==> config.mk <==
export PLATFORM = asap7
export DESIGN_NAME = vm_sequencer
export DESIGN_NICKNAME = d
export VERILOG_FILES = /design/src/rtl/vm_sequencer.sv
export SDC_FILE = /design/constraint.sdc
export NUM_CORES = 1
export LEC_CHECK = 0
export ABC_AREA = 1
export BUFFER_PORTS_ARGS = -buffer_cell BUFx4_ASAP7_75t_R
export CAP_MARGIN = 20
export CELL_PAD_IN_SITES_DETAIL_PLACEMENT = 0
export CELL_PAD_IN_SITES_GLOBAL_PLACEMENT = 1
export CORE_MARGIN = 1
export CORE_UTILIZATION = 47
export CORNER = WC
export CTS_CLUSTER_DIAMETER = 50
export DETAILED_ROUTE_END_ITERATION = 8
export PLACE_DENSITY_LB_ADDON = 0.15
export SYNTH_ARGS = -nofsm -noshare
export SYNTH_HDL_FRONTEND = slang
export SYNTH_SLANG_ARGS = --single-unit
==> constraint.sdc <==
# times in ps, capacitances in fF
create_clock -name clk -period 785 [get_ports clk]
set_input_delay 196.25 -clock clk [delete_from_list [all_inputs] [get_ports clk]]
set_output_delay 196.25 -clock clk [all_outputs]
set_load 2 [all_outputs]
==> src/rtl/vm_sequencer.sv <==
// Tiny memory-to-memory sequencer: fetches 32-bit words from a 16-word memory and runs NOP/HALT/MV/JMP.
// Define VM_SEQ_ADD_EN to add opcode 0x0A (ADD) and its RD_DST state; otherwise 0x0A is illegal.
module vm_sequencer (
    input  logic        clk,
    input  logic        rst,
    input  logic        start,
    output logic [15:0] mem_addr,
    output logic        mem_rw,
    output logic [31:0] mem_wdata,
    input  logic [31:0] mem_rdata,
    output logic [3:0]  pc,
    output logic        busy,
    output logic        halted,
    output logic        err
);

    localparam logic [7:0] OP_NOP  = 8'h00;
    localparam logic [7:0] OP_HALT = 8'h01;
    localparam logic [7:0] OP_MV   = 8'h09;
    localparam logic [7:0] OP_JMP  = 8'h0C;
`ifdef VM_SEQ_ADD_EN
    localparam logic [7:0] OP_ADD  = 8'h0A;
`endif

    typedef enum logic [2:0] {
        S_IDLE, S_FETCH, S_DECODE, S_RD_SRC, S_RD_DST, S_WRITE, S_HALT
    } state_t;

    state_t      state;
    logic [31:0] ir;
    logic [31:0] op_a;
`ifdef VM_SEQ_ADD_EN
    logic [31:0] op_b;
`endif
    logic        armed;
    logic [7:0]  opcode, src, dst;
    logic [7:0]  unused_ir_hi;
    logic        src_ok, dst_ok;
    logic [3:0]  pc_inc;
    logic [31:0] result;

    assign opcode       = ir[7:0];
    assign src          = ir[15:8];
    assign dst          = ir[23:16];
    assign unused_ir_hi = ir[31:24];
    assign src_ok       = (src[7:4] == 4'd0);
    assign dst_ok       = (dst[7:4] == 4'd0);
    assign pc_inc       = pc + 4'd1;

`ifdef VM_SEQ_ADD_EN
    assign result = (opcode == OP_ADD) ? op_a + op_b : op_a;
`else
    assign result = op_a;
`endif

    // Memory bus is a pure decode of the state register, so an async reset drops mem_rw with no edge.
    always_comb begin
        // NOTE: every output gets a default first so no path through the case infers a latch.
        mem_addr  = '0;
        mem_rw    = 1'b0;
        mem_wdata = '0;
        case (state)
            S_FETCH, S_DECODE: mem_addr = {12'd0, pc};
            S_RD_SRC:          mem_addr = {8'd0, src};
            S_RD_DST:          mem_addr = {8'd0, dst};
            S_WRITE: begin
                mem_addr  = {8'd0, dst};
                mem_rw    = 1'b1;
                mem_wdata = result;
            end
            default: ;
        endcase
    end

    // NOTE: state registers use non-blocking assignments so every flop samples pre-edge values.
    always_ff @(posedge clk or negedge rst) begin
        if (!rst) begin
            state  <= S_IDLE;
            pc     <= '0;
            ir     <= '0;
            op_a   <= '0;
`ifdef VM_SEQ_ADD_EN
            op_b   <= '0;
`endif
            err    <= 1'b0;
            busy   <= 1'b0;
            halted <= 1'b0;
            armed  <= 1'b0;
        end else begin
            // armed keeps start from being honoured on the first edge after reset release
            armed <= 1'b1;
            case (state)
                S_IDLE, S_HALT: begin
                    if (start && armed) begin
                        state  <= S_FETCH;
                        pc     <= '0;
                        err    <= 1'b0;
                        busy   <= 1'b1;
                        halted <= 1'b0;
                    end
                end
                S_FETCH: begin
                    ir    <= mem_rdata;
                    state <= S_DECODE;
                end
                S_DECODE: begin
                    case (opcode)
                        OP_NOP: begin
                            pc    <= pc_inc;
                            state <= S_FETCH;
                        end
                        OP_HALT: begin
                            state  <= S_HALT;
                            busy   <= 1'b0;
                            halted <= 1'b1;
                        end
                        OP_JMP: begin
                            state <= S_FETCH;
                            if (src_ok) begin
                                pc <= src[3:0];
                            end else begin
                                pc  <= pc_inc;
                                err <= 1'b1;
                            end
                        end
`ifdef VM_SEQ_ADD_EN
                        OP_MV, OP_ADD: begin
`else
                        OP_MV: begin
`endif
                            if (src_ok && dst_ok) begin
                                state <= S_RD_SRC;
                            end else begin
                                pc    <= pc_inc;
                                err   <= 1'b1;
                                state <= S_FETCH;
                            end
                        end
                        default: begin
                            pc    <= pc_inc;
                            err   <= 1'b1;
                            state <= S_FETCH;
                        end
                    endcase
                end
                S_RD_SRC: begin
                    op_a <= mem_rdata;
`ifdef VM_SEQ_ADD_EN
                    state <= (opcode == OP_ADD) ? S_RD_DST : S_WRITE;
`else
                    state <= S_WRITE;
`endif
                end
`ifdef VM_SEQ_ADD_EN
                S_RD_DST: begin
                    op_b  <= mem_rdata;
                    state <= S_WRITE;
                end
`endif
                S_WRITE: begin
                    pc    <= pc_inc;
                    state <= S_FETCH;
                end
                default: begin
                    state  <= S_IDLE;
                    busy   <= 1'b0;
                    halted <= 1'b0;
                end
            endcase
        end
    end

endmodule

# After elaboration in Yosys (flattened, before gate mapping)
# Cells that the tools add are included.
dict set report classes {
  mux 22
  add_sub_neg 1
  n_eq_ne 15
  bitwise_logic 1
  reduce_logical 16
}
# operator n
set op_table {}
lappend op_table {{32-bit two-way mux} 1}
lappend op_table {{4-bit case mux with 3 select lines} 2}
lappend op_table {{8-bit case mux with 3 select lines} 1}
lappend op_table {{8-bit by 4-bit == test with 1-bit output (second input constant)} 2}
lappend op_table {{3-bit case mux with 5 select lines} 1}
lappend op_table {{4-bit two-way mux} 3}
lappend op_table {{3-bit == test (second input constant)} 3}
lappend op_table {{1-bit case mux with 3 select lines} 3}
lappend op_table {{8-bit by 1-bit == test with 1-bit output (second input constant)} 1}
lappend op_table {{4-bit logical NOT} 2}
lappend op_table {{8-bit logical NOT} 1}
lappend op_table {{2-bit OR reduction} 4}
lappend op_table {{1-bit two-way mux} 7}
lappend op_table {{3-bit by 2-bit == test with 1-bit output (second input constant)} 2}
lappend op_table {{2-bit inequality test (second input constant)} 3}
lappend op_table {{3-bit inequality test (second input constant)} 2}
lappend op_table {{3-bit case mux with 2 select lines} 1}
lappend op_table {{5-bit AND reduction} 1}
lappend op_table {{4-bit by 1-bit adder with 4-bit output (second input constant)} 1}
lappend op_table {{4-bit AND reduction} 1}
lappend op_table {{3-bit by 1-bit == test with 1-bit output (second input constant)} 1}
lappend op_table {{3-bit logical NOT} 1}
lappend op_table {{3-bit two-way mux} 1}
lappend op_table {{3-bit AND reduction} 1}
lappend op_table {{8 further kinds} 9}
dict set report word_totals {
  out_inout_bits 56
  in_bits 35
  word_cells 63
  reg_bits 67
}

# Depth between registers and ports, before layout
# Gate-level depths: netlist (run 1).
dict set report depth {
  word_depth 5
  depth_mapped 9
  mapped_depth_nobuf 9
}

# Least setup slack after synthesis (run 1)
# No wires, ideal clock.
dict set report synth_timing {
  path_type {register -> output}
  startpoint {register state[0]}
  endpoint {output port mem_addr[3]}
  arrival_ps 343.7
  stages_incl_launch_ff 8
  t_required_ps 588.8
  n_path_buf 3
  setup_slack_ps 245.0
  path_cell_list {DFFASRHQNx1 > BUFx6f > INVx2 > AND3x1 > BUFx3 > BUFx3 > OA21x2 > AO221x1}
}
dict set report synth_via {
  elab_chain_cells 3
  word_cells_on_any_way 8
  classes_between {eq/ne: 5; mux: 1; reduce/logical: 2}
}
# element line_no
set synth_lines {}
lappend synth_lines {{start: declaration} 29} ;# state_t state;
lappend synth_lines {{start signal: assignment} 78} ;# state <= S_IDLE;
lappend synth_lines {{start signal: assignment} 95} ;# state <= S_FETCH;
lappend synth_lines {{start signal: assignment} 104} ;# state <= S_DECODE;
lappend synth_lines {{3-bit by 2-bit == test with 1-bit output, or another cell as far along} 62} ;# case (state)
lappend synth_lines {{2-bit OR reduction (on tied branches)} --}
lappend synth_lines {{8-bit case mux with 3 select lines (*)} 62}
lappend synth_lines {{end: declaration} 7} ;# output logic [15:0] mem_addr,
# Mark *: on every way between the ends. The rest lies on a longest branch, timed or not.

# Worst setup path in the final report (run 1)
dict set report layout_timing {
  startpoint {register state[1]}
  endpoint {output port mem_wdata[16]}
}
dict set report layout_via {
  elab_chain_cells 2
}
# element line_no
set layout_lines {}
lappend layout_lines {{3-bit == test} 62}
lappend layout_lines {{32-bit two-way mux} 62}
lappend layout_lines {{end: declaration} 9} ;# output logic [31:0] mem_wdata,
# Every way passes these cells.

==> results of run 1 <==
==> synthesized netlist by cell type, types with 2 or more instances <==
library cell  number
NOR2x2             4
AO32x1             4
BUFx2             24
AO221x1            4
NOR2x1           105
NAND2x1           18
DFFASRHQNx1       67
BUFx3              4
NAND3x1            3
AOI21x1           11
NOR3x1             4
AO21x1            59
OA21x2             6
AND2x2             4
OR2x2              4
INVx1             31
OAI21x1           13
AND3x1             2
XOR2x2             2
INVx2              3
NAND2x2            3
==> how the worst max path moves through the flow <==
| stage | from | depth (start not counted) | end |
|---|---|---|---|
| floorplan | state[0] | 7 | mem_addr[3] |
| global placement | state[1] | 6 | mem_wdata[16] |
| detailed placement | state[1] | 6 | mem_wdata[16] |
| CTS | state[1] | 6 | mem_wdata[19] |
| global route | state[1] | 6 | mem_wdata[13] |
| finish | state[1] | 6 | mem_wdata[16] |
==> per-stage QoR <==
stage	setup slack (ps)	total power (W)	hold WS (ps)	utilization (%)
after global routing	26.0	0.000433	91.3	59.8
after CTS	53.9	0.000417	86.9	59.8
after global placement	163	0.000368	85.6	58.7
after detailed placement	158	0.000370	87.0	58.7
final	50.7	0.000415	87.5	59.8
after floorplan	245	0.000334	81.1	-
==> worst reg2reg max path, stage delays in order, from the launching register on <==
cell         delay [ps]
DFFASRHQNx1         156
INVx2                51
AND3x1               74
BUFx2               134
NOR2x1               55
AO21x1               40
==> cell type report <==
class	count	area, sq um	share of cell area (%)
tie	76	3.32	4.96
sequential	67	25.4	37.9
tap	78	2.27	3.39
inverter	36	1.69	2.52
timing repair buffer	87	8.81	13.1
multi-input combinational	249	24.3	36.2
clock buffer	12	1.27	1.89
==> layer usage <==
layer | GRT usage, % | up-vias | wire (microns)
M1 | - | 1415 | -
M2 | 17.4 | 2019 | 394
M3 | 14.8 | 196 | 476
M4 | 3.07 | 60 | 96
M5 | 3.50 | 0 | 44
M6 | 0 | 0 | 0
M7 | 0 | - | 0
==> state kept, by name, indices dropped and copies added (netlist names) <==
name,cells
op_a,32
ir,24
pc,4
state,3
armed,1
busy,1
err,1
halted,1
==> kinds of logic after synthesis <==
logic type             after synthesis  share of synthesized area (%)
flip-flops                          67                           47.3
AND/OR/NAND/NOR                    149                           26.4
buffers and inverters               65                           7.33
XOR/XNOR                             3                          0.896
other                                2                          0.163
AO/OA/AOI/OAI                       97                           17.9
==> report_power, final <==
group	switching [W]	internal, W	leakage [nW]
Clock	0.0000248	0.0000222	21.0
Combinational	0.000111	0.0000916	538
Sequential	0.0000354	0.000129	152
==> impl_metrics.csv, run 1 <==
group,metric,value,unit
run_status,status,"finished clean",
logic_synthesis,synth_area_leader_cell,"DFFASRHQNx1",
logic_synthesis,ys.warnings.count,1,
floorplanning,die_area,161,sq um
routing,routed_wl,1.01,mm
global_routing,grt_max_degree,68,
floorplanning,io_pins,91,
routing,drc,0,
layout,drive_above_1_share,24.5,%
sta,final_hold_viol_count,0,
sta,drv_slew,0,
sta,finalSetupTns,0,ps
routing,dr.pass1.iters,2,
setup_path,slowest_delay,135,ps
worst_hold_path,hp-class,"flop to flop",
clocking,clock_path_buffers,2,
layout,fin_area,67.0,sq um
global_routing,gr-total-overflow,0,
setup_path,start_kind,"flop",
setup_path,r2r_cells,5,
layout,antenna-diode-count,0,
setup_path,setup.worst_path.end_class,"output pin",
floorplanning,core,112,sq um
clocking,holdBufCountCts,0,
sta,fin_crit_sh,93.5,%
routing,vias,3690,
sta,slew_headroom,23.6,%
setup_path,crit_fanout,22,
logic_synthesis,dominantRegCellSynth,"DFFASRHQNx1",
setup_path,path_delay_family,"buffers and inverters",
sta,worst_pin_slew,245,ps
flow_run,cap_violations,0,
power_and_ir_drop,ir_drop,0.00260,V
clocking,cts.clk_slew.worst_paths,31,ps
logic_synthesis,ys_types,29,
layout,final_cells,605,
logic_synthesis,avgSynthCellArea,0.140,sq um
placement,dp_cells,593,
layout,final_common_cell,"NOR2x1",
logic_synthesis,synth_area_leaders,"DFFASRHQNx1 47%, NOR2x1 17%, AO21x1 9.6%",
logic_synthesis,synthCells,383,
clocking,numCtsBuffers,9,
clocking,ctsResizeCount,0,
layout,num-fill-cells,655,
floorplanning,row_count,39,
worst_hold_path,holdPathEnd,"err",
floorplanning,start_util,47.9,%
floorplanning,die_h,12.7,microns
logic_synthesis,ys_async_sr_fraction,100,%
worst_hold_path,hp-start,"err",
setup_path,cp_data_required_time,589,ps
power_and_ir_drop,leakage,712,nW
setup_path,path_class,"flop to output pin",
global_routing,grt_pass1_wl,1.63,mm
setup_path,path_cells,"NAND2x2 -> NOR2x2 -> INVx2 -> BUFx6f -> NOR2x1 -> BUFx4",
logic_synthesis,ys_ff_latch,67,
global_routing,grt_pass1_vias,3520,
sta,rsz0062_at_grt,"no",
floorplanning,die_w,12.7,microns
logic_synthesis,synth_top_area_share,47.3,%
routing,dr.first_iter.drc_count,82,
setup_path,reg2reg_slack,266,ps
layout,nets,561,
clocking,cts_root_buf,"BUFx4",
worst_hold_path,hold_path_depth,1,
routing,ant_nets,0,
clocking,cts_sinks,67,
setup_path,crit_buf_inv,3,
placement,io_buffers,82,
placement,dp_hpwl,752,microns
placement,place_area,65.8,sq um
clocking,cts_max_level,3,
sta,setup_viol,0,
setup_path,r2r-end,"ir[15]",
placement,place.gp.congestion,0.548,
layout,final_cell_mix,"105 x NOR2x1, 91 x BUFx4, 68 x TIEHIx1, 67 x DFFASRHQNx1, 59 x AO21x1",
setup_path,cp_slowest_cell,"DFFASRHQNx1",
clocking,postCtsSetupRepairBufs,0,
setup_path,crit_arrival,538,ps
setup_path,reg2reg_from,"state[0]",
sta,layout_min_cycle_time,734,ps
sta,max_clock_freq,1.36,GHz
global_routing,grt_use_total,7.84,%
clocking,cts_tree,"built",
sta,finClkSkew,5.43,ps
logic_synthesis,synth-seq-area-share,47.3,%
power_and_ir_drop,p_per_area,6190,nW/um^2
logic_synthesis,syn_area,53.7,sq um
routing,viasPerCell,6.10,
clocking,worstSkewPairLatency,89,ps
layout,areaGrowthSynthToFinish,24.8,%
routing,routedWlPerCell,1.67,microns
Note: power is estimated with default switching activity, not from simulation.
==> inputs of run 2 (changes only) <==
--- a/config.mk
+++ b/config.mk
@@ -9,9 +9,8 @@
 export BUFFER_PORTS_ARGS = -buffer_cell BUFx4_ASAP7_75t_R
 export CAP_MARGIN = 20
 export CELL_PAD_IN_SITES_DETAIL_PLACEMENT = 0
-export CELL_PAD_IN_SITES_GLOBAL_PLACEMENT = 1
-export CORE_MARGIN = 1
-export CORE_UTILIZATION = 47
+export CELL_PAD_IN_SITES_GLOBAL_PLACEMENT = 2
+export CORE_UTILIZATION = 39
 export CORNER = WC
 export CTS_CLUSTER_DIAMETER = 50
 export DETAILED_ROUTE_END_ITERATION = 8
==> run 2 against run 1 <==
  * Critical path depth is the same
  * Wire length grew 7.0%
  * Clock-buffer cell count grew 1
  * Sequential cell count is the same
  * Cell area grew 0.98%
  * Largest cell class unchanged
  * Largest power group unchanged
  * Highest routed layer unchanged
==> impl_metrics.csv, run 2 (same netlist as run 1, synthesis figures left out) <==
group,metric,value,unit
run_status,status,"finished clean",
floorplanning,core,135,sq um
layout,largestRegisters,"op_a x32, ir x24, pc x4",
layout,final_common_cell,"NOR2x1",
power_and_ir_drop,ir_drop,0.00218,V
placement,io_buffers,82,
routing,ant_nets,0,
routing,wl_m4,79,microns
power_and_ir_drop,p_int,0.000246,W
global_routing,grt_use_total,7.36,%
clocking,cts_tree,"built",
floorplanning,die_area,189,sq um
routing,routed_wl,1.08,mm
power_and_ir_drop,leakage,718,nW
setup_path,cp_data_required_time,589,ps
sta,max_clock_freq,1.40,GHz
power_and_ir_drop,pwr-share-comb,48.2,%
sta,timing.final.ws_setup,70.2,ps
sta,whs,83.9,ps
setup_path,crit_arrival,519,ps
clocking,cts_sinks,67,
placement,dp_hpwl,798,microns
power_and_ir_drop,power_frac_seq,38.8,%
setup_path,path_delay_family,"buffers and inverters",
power_and_ir_drop,power_switching,0.000176,W
layout,drive_above_1_share,25.2,%
routing,viasPerCell,5.93,
global_routing,gr-total-overflow,0,
routing,wl_m2,455,microns
placement,dp_cells,602,
routing,dr.first_iter.drc_count,62,
layout,final_cell_mix,"105 x NOR2x1, 91 x BUFx4, 68 x TIEHIx1, 67 x DFFASRHQNx1, 59 x AO21x1",
clocking,clock_path_buffers,2,
layout,top_register,"op_a",
layout,largest_register_ffs,32,
worst_hold_path,hp-class,"flop to flop",
sta,setup_viol,0,
layout,antenna-diode-count,0,
global_routing,grt_max_degree,68,
clocking,cts_max_level,3,
global_routing,grt_pass1_vias,3611,
layout,final_core_util,50.0,%
setup_path,path_cells,"NAND2x2 -> NOR2x2 -> INVx2 -> BUFx2 -> NOR2x1 -> BUFx4",
clocking,holdBufCountCts,0,
sta,finalSetupTns,0,ps
floorplanning,die_h,13.7,microns
routing,m3_length,490,microns
sta,final_hold_viol_count,0,
layout,multi_input_area,24.3,sq um
setup_path,reg2reg_slack,284,ps
clocking,postCtsSetupRepairBufs,0,
sta,slew_headroom,21.1,%
clocking,cts.clk_slew.worst_paths,34,ps
flow_run,cap_violations,0,
setup_path,path_class,"flop to output pin",
sta,worst_pin_slew,253,ps
routing,vias,3666,
clocking,cts_root_buf,"BUFx4",
sta,layout_min_cycle_time,715,ps
placement,place_ws,171,ps
clocking,numCtsBuffers,9,
setup_path,crit_buf_inv,3,
power_and_ir_drop,p_sw_share,41.5,%
power_and_ir_drop,p_per_area,6250,nW/um^2
setup_path,setup.worst_path.end_class,"output pin",
clocking,worstSkewPairLatency,92,ps
placement,place.gp.congestion,0.525,
setup_path,start_kind,"flop",
floorplanning,row_count,43,
routing,drc,0,
sta,drv_slew,0,
layout,areaGrowthSynthToFinish,26.1,%
layout,num-fill-cells,786,
routing,routedWlPerCell,1.75,microns
sta,fin_crit_sh,91.1,%
layout,register_area,25.4,sq um
sta,finClkSkew,6.67,ps
floorplanning,io_pins,91,
global_routing,grt_pass1_wl,1.76,mm
setup_path,crit_fanout,18,
floorplanning,start_util,39.6,%
layout,final_cells,618,
clocking,ctsResizeCount,0,
floorplanning,die_w,13.7,microns
setup_path,cp_slowest_cell,"DFFASRHQNx1",
power_and_ir_drop,p_clk_share,13.0,%
sta,rsz0062_at_grt,"no",
routing,dr.pass1.iters,3,
setup_path,slowest_delay,136,ps
layout,nets,562,
[run 2: changes by cell type in the layout (fill, tap and decap cells not counted), sizes merged]
cell | before | now
BUF | 99 | 101
INV | 36 | 39
[run 2: area by class of cell]
cell class / instances / area share [%]
Timing Repair Buffer: 88 / 13.0
Clock inverter: 3 / 0.388
Tap cell: 86 / 3.71
Tie cell: 76 / 4.91
Clock buffer: 13 / 2.09
Inverter: 36 / 2.50
Sequential cell: 67 / 37.5
Multi-Input combinational cell: 249 / 35.8
[run 2: stage by stage]
| step | total power [W] | area, sq um |
|---|---|---|
| floorplan | 0.000334 | 56.9 |
| global placement | 0.000370 | 66.0 |
| detailed placement | 0.000371 | 66.0 |
| CTS | 0.000427 | 67.7 |
| global route | 0.000442 | 67.7 |
| finish | 0.000423 | 67.7 |
[run 2: final timing paths]
check	from	to	cells past startpoint
max	state[1]	mem_wdata[0]	6
max in group asynchronous	rst	op_a[26]	1
min reg2reg	halted	halted	1
min	halted	halted	1
max reg2reg	state[0]	ir[14]	5
min in group asynchronous	rst	err	1
[run 2: worst register-to-register path: cells and delay by family, from the launching register on]
kind / cells / stage delay (ps)
AOI/OAI and AO/OA: 1 / 40
buffers and inverters: 2 / 168
DFF: 1 / 157
and+or+nand+nor: 2 / 129
[run 2: power by group through the flow]
stage	clock network [W]	logic (W)	registers [W]
final	0.0000548	0.000204	0.000164
after global routing	0.0000592	0.000216	0.000167
after global placement	0	0.000204	0.000166
after CTS	0.0000567	0.000206	0.000164
after floorplan	0	0.000174	0.000160
after detailed placement	0	0.000205	0.000166
[run 2: per-layer routing]
layer	track usage, %	vias up	share of wire [%]
M5	3.71	0	5.3
M4	2.96	59	7.3
M1	-	1420	-
M2	16.2	2018	42
M7	0	-	0
M6	0	0	0
M3	13.7	169	45
==> inputs of run 3 (changes only) <==
--- a/config.mk
+++ b/config.mk
@@ -10,7 +10,7 @@
 export CAP_MARGIN = 20
 export CELL_PAD_IN_SITES_DETAIL_PLACEMENT = 0
 export CELL_PAD_IN_SITES_GLOBAL_PLACEMENT = 2
-export CORE_UTILIZATION = 39
+export CORE_UTILIZATION = 30
 export CORNER = WC
 export CTS_CLUSTER_DIAMETER = 50
 export DETAILED_ROUTE_END_ITERATION = 8
==> run 3 against run 2 <==
  * Sequential cell count unchanged
  * Clock power grew 23%
  * Total power up 2.9%
  * Highest routed layer unchanged
  * Final cell count is 1.8% higher
  * Die area is 25% higher
==> impl_metrics.csv, run 3 (same netlist as run 1, synthesis figures left out) <==
group,metric,value,unit
run_status,status,"finished clean",
sta,final_hold_viol_count,0,
routing,dr.pass1.iters,3,
setup_path,crit_buf_inv,2,
routing,dr.first_iter.drc_count,76,
layout,final_common_cell,"NOR2x1",
flow_run,cap_violations,0,
sta,slew_headroom,15.8,%
routing,viasPerCell,5.80,
sta,worst_pin_slew,270,ps
layout,areaGrowthSynthToFinish,27.5,%
floorplanning,start_util,30.4,%
clocking,cts_root_buf,"BUFx4",
clocking,clock_path_buffers,2,
power_and_ir_drop,leakage,728,nW
placement,dp_hpwl,837,microns
clocking,ctsResizeCount,0,
sta,max_clock_freq,1.38,GHz
floorplanning,die_area,236,sq um
routing,drc,0,
sta,drv_slew,0,
floorplanning,io_pins,91,
routing,vias,3646,
placement,io_buffers,82,
clocking,numCtsBuffers,9,
setup_path,cp_data_required_time,589,ps
setup_path,crit_arrival,529,ps
setup_path,setup.worst_path.end_class,"output pin",
layout,num-fill-cells,934,
setup_path,slowest_delay,156,ps
setup_path,path_cells,"INVx2 -> AND3x1 -> OA21x2 -> AO221x1 -> BUFx4",
routing,routed_wl,1.14,mm
floorplanning,core,176,sq um
global_routing,use_m2,13.8,%
sta,whs,84.7,ps
routing,routedWlPerCell,1.81,microns
setup_path,start_kind,"flop",
sta,finClkSkew,5.92,ps
floorplanning,die_h,15.4,microns
power_and_ir_drop,p_sw_share,40.2,%
setup_path,path_delay_family,"flip-flops",
power_and_ir_drop,ir_drop,0.00129,V
sta,setup_viol,0,
layout,largestRegisters,"op_a x32, ir x24, pc x4",
clocking,cts.clk_slew.worst_paths,33,ps
setup_path,crit_fanout,11,
layout,top_register,"op_a",
sta,rsz0062_at_grt,"no",
global_routing,grt_pass1_wl,1.79,mm
worst_hold_path,hp-class,"flop to flop",
power_and_ir_drop,p_per_area,6350,nW/um^2
global_routing,use_m3,11.3,%
layout,final_cell_mix,"105 x NOR2x1, 91 x BUFx4, 68 x TIEHIx1, 67 x DFFASRHQNx1, 59 x AO21x1",
global_routing,grt_pass1_vias,3596,
global_routing,grt_max_degree,68,
floorplanning,die_w,15.4,microns
clocking,cts_max_level,3,
clocking,cts_sinks,67,
power_and_ir_drop,p_int,0.000259,W
global_routing,gr-total-overflow,0,
power_and_ir_drop,p_clk_share,15.5,%
layout,drive_above_1_share,25.0,%
power_and_ir_drop,pwr-share-comb,46.9,%
power_and_ir_drop,power_frac_seq,37.7,%
clocking,postCtsSetupRepairBufs,0,
global_routing,busiest_layer,"M2",
power_and_ir_drop,power_switching,0.000175,W
global_routing,use_m4,2.59,%
clocking,cts_tree,"built",
layout,nets,561,
global_routing,grt_use_total,6.20,%
floorplanning,row_count,49,
sta,fin_crit_sh,92.4,%
layout,largest_register_ffs,32,
clocking,holdBufCountCts,0,
sta,layout_min_cycle_time,726,ps
layout,antenna-diode-count,0,
setup_path,path_class,"flop to output pin",
setup_path,cp_slowest_cell,"DFFASRHQNx1",
routing,ant_nets,0,
placement,place.gp.congestion,0.529,
clocking,worstSkewPairLatency,91,ps
sta,finalSetupTns,0,ps
-- run 3: area by class of cell --
cell class                      instances  area (sq um)  share of cell area, %
Clock buffer                           15          2.06                   3.00
Clock inverter                          1         0.102                  0.149
Inverter                               36          1.69                   2.47
Multi-Input combinational cell        249          24.3                   35.4
Sequential cell                        67          25.4                   37.1
Tap cell                               98          2.86                   4.18
Tie cell                               76          3.32                   4.86
Timing Repair Buffer                   87          8.75                   12.8
-- run 3: routing by layer --
layer	part of all wire, %	wire length, microns
M3	45	512
M2	43	486
M6	0	0
M5	5.5	63
M4	6.8	78
M7	0	0
-- run 3: path summary, 6_finish.rpt --
path / slack [ps] / start / cells after the start / to
worst max-delay path: 59 / state[0] / 5 / mem_addr[3]
worst min-delay path: 85 / halted / 1 / halted
worst max register to register: 240 / state[0] / 5 / ir[16]
worst min register to register: 85 / halted / 1 / halted
max in group asynchronous: 558 / rst / 1 / op_a[23]
min in group asynchronous: 151 / rst / 1 / pc[0]
-- run 3: metrics by stage --
| step | setup slack [ps] | instance area, sq um | power [W] | instances | util (%) |
|---|---|---|---|---|---|
| 6_report | 59.4 | 68.4 | 0.000435 | 629 | 38.8 |
| 5_1_grt | 31.8 | 68.4 | 0.000455 | 629 | 38.8 |
| 4_1_cts | 50.9 | 68.4 | 0.000440 | 629 | 38.8 |
| 3_5_place_dp | 161 | 66.3 | 0.000372 | 613 | 37.6 |
| 3_3_place_gp | 169 | 66.3 | 0.000371 | 613 | 37.6 |
| 2_1_floorplan | 245 | 56.9 | 0.000334 | 457 | - |
-- run 3: worst reg2reg max path: cells and delay by family, from the launching register on --
kind | cells | stage delay, ps
compound gates | 1 | 40
buf+inv | 2 | 176
flops | 1 | 156
simple gates | 2 | 166
-- run 3: power groups by stage --
stage	Clock [W]	Sequential (W)	Combinational, W
3_3_place_gp	0	0.000166	0.000205
2_1_floorplan	0	0.000160	0.000174
3_5_place_dp	0	0.000166	0.000206
6_report	0.0000672	0.000164	0.000204
5_1_grt	0.0000718	0.000167	0.000216
4_1_cts	0.0000691	0.000164	0.000206
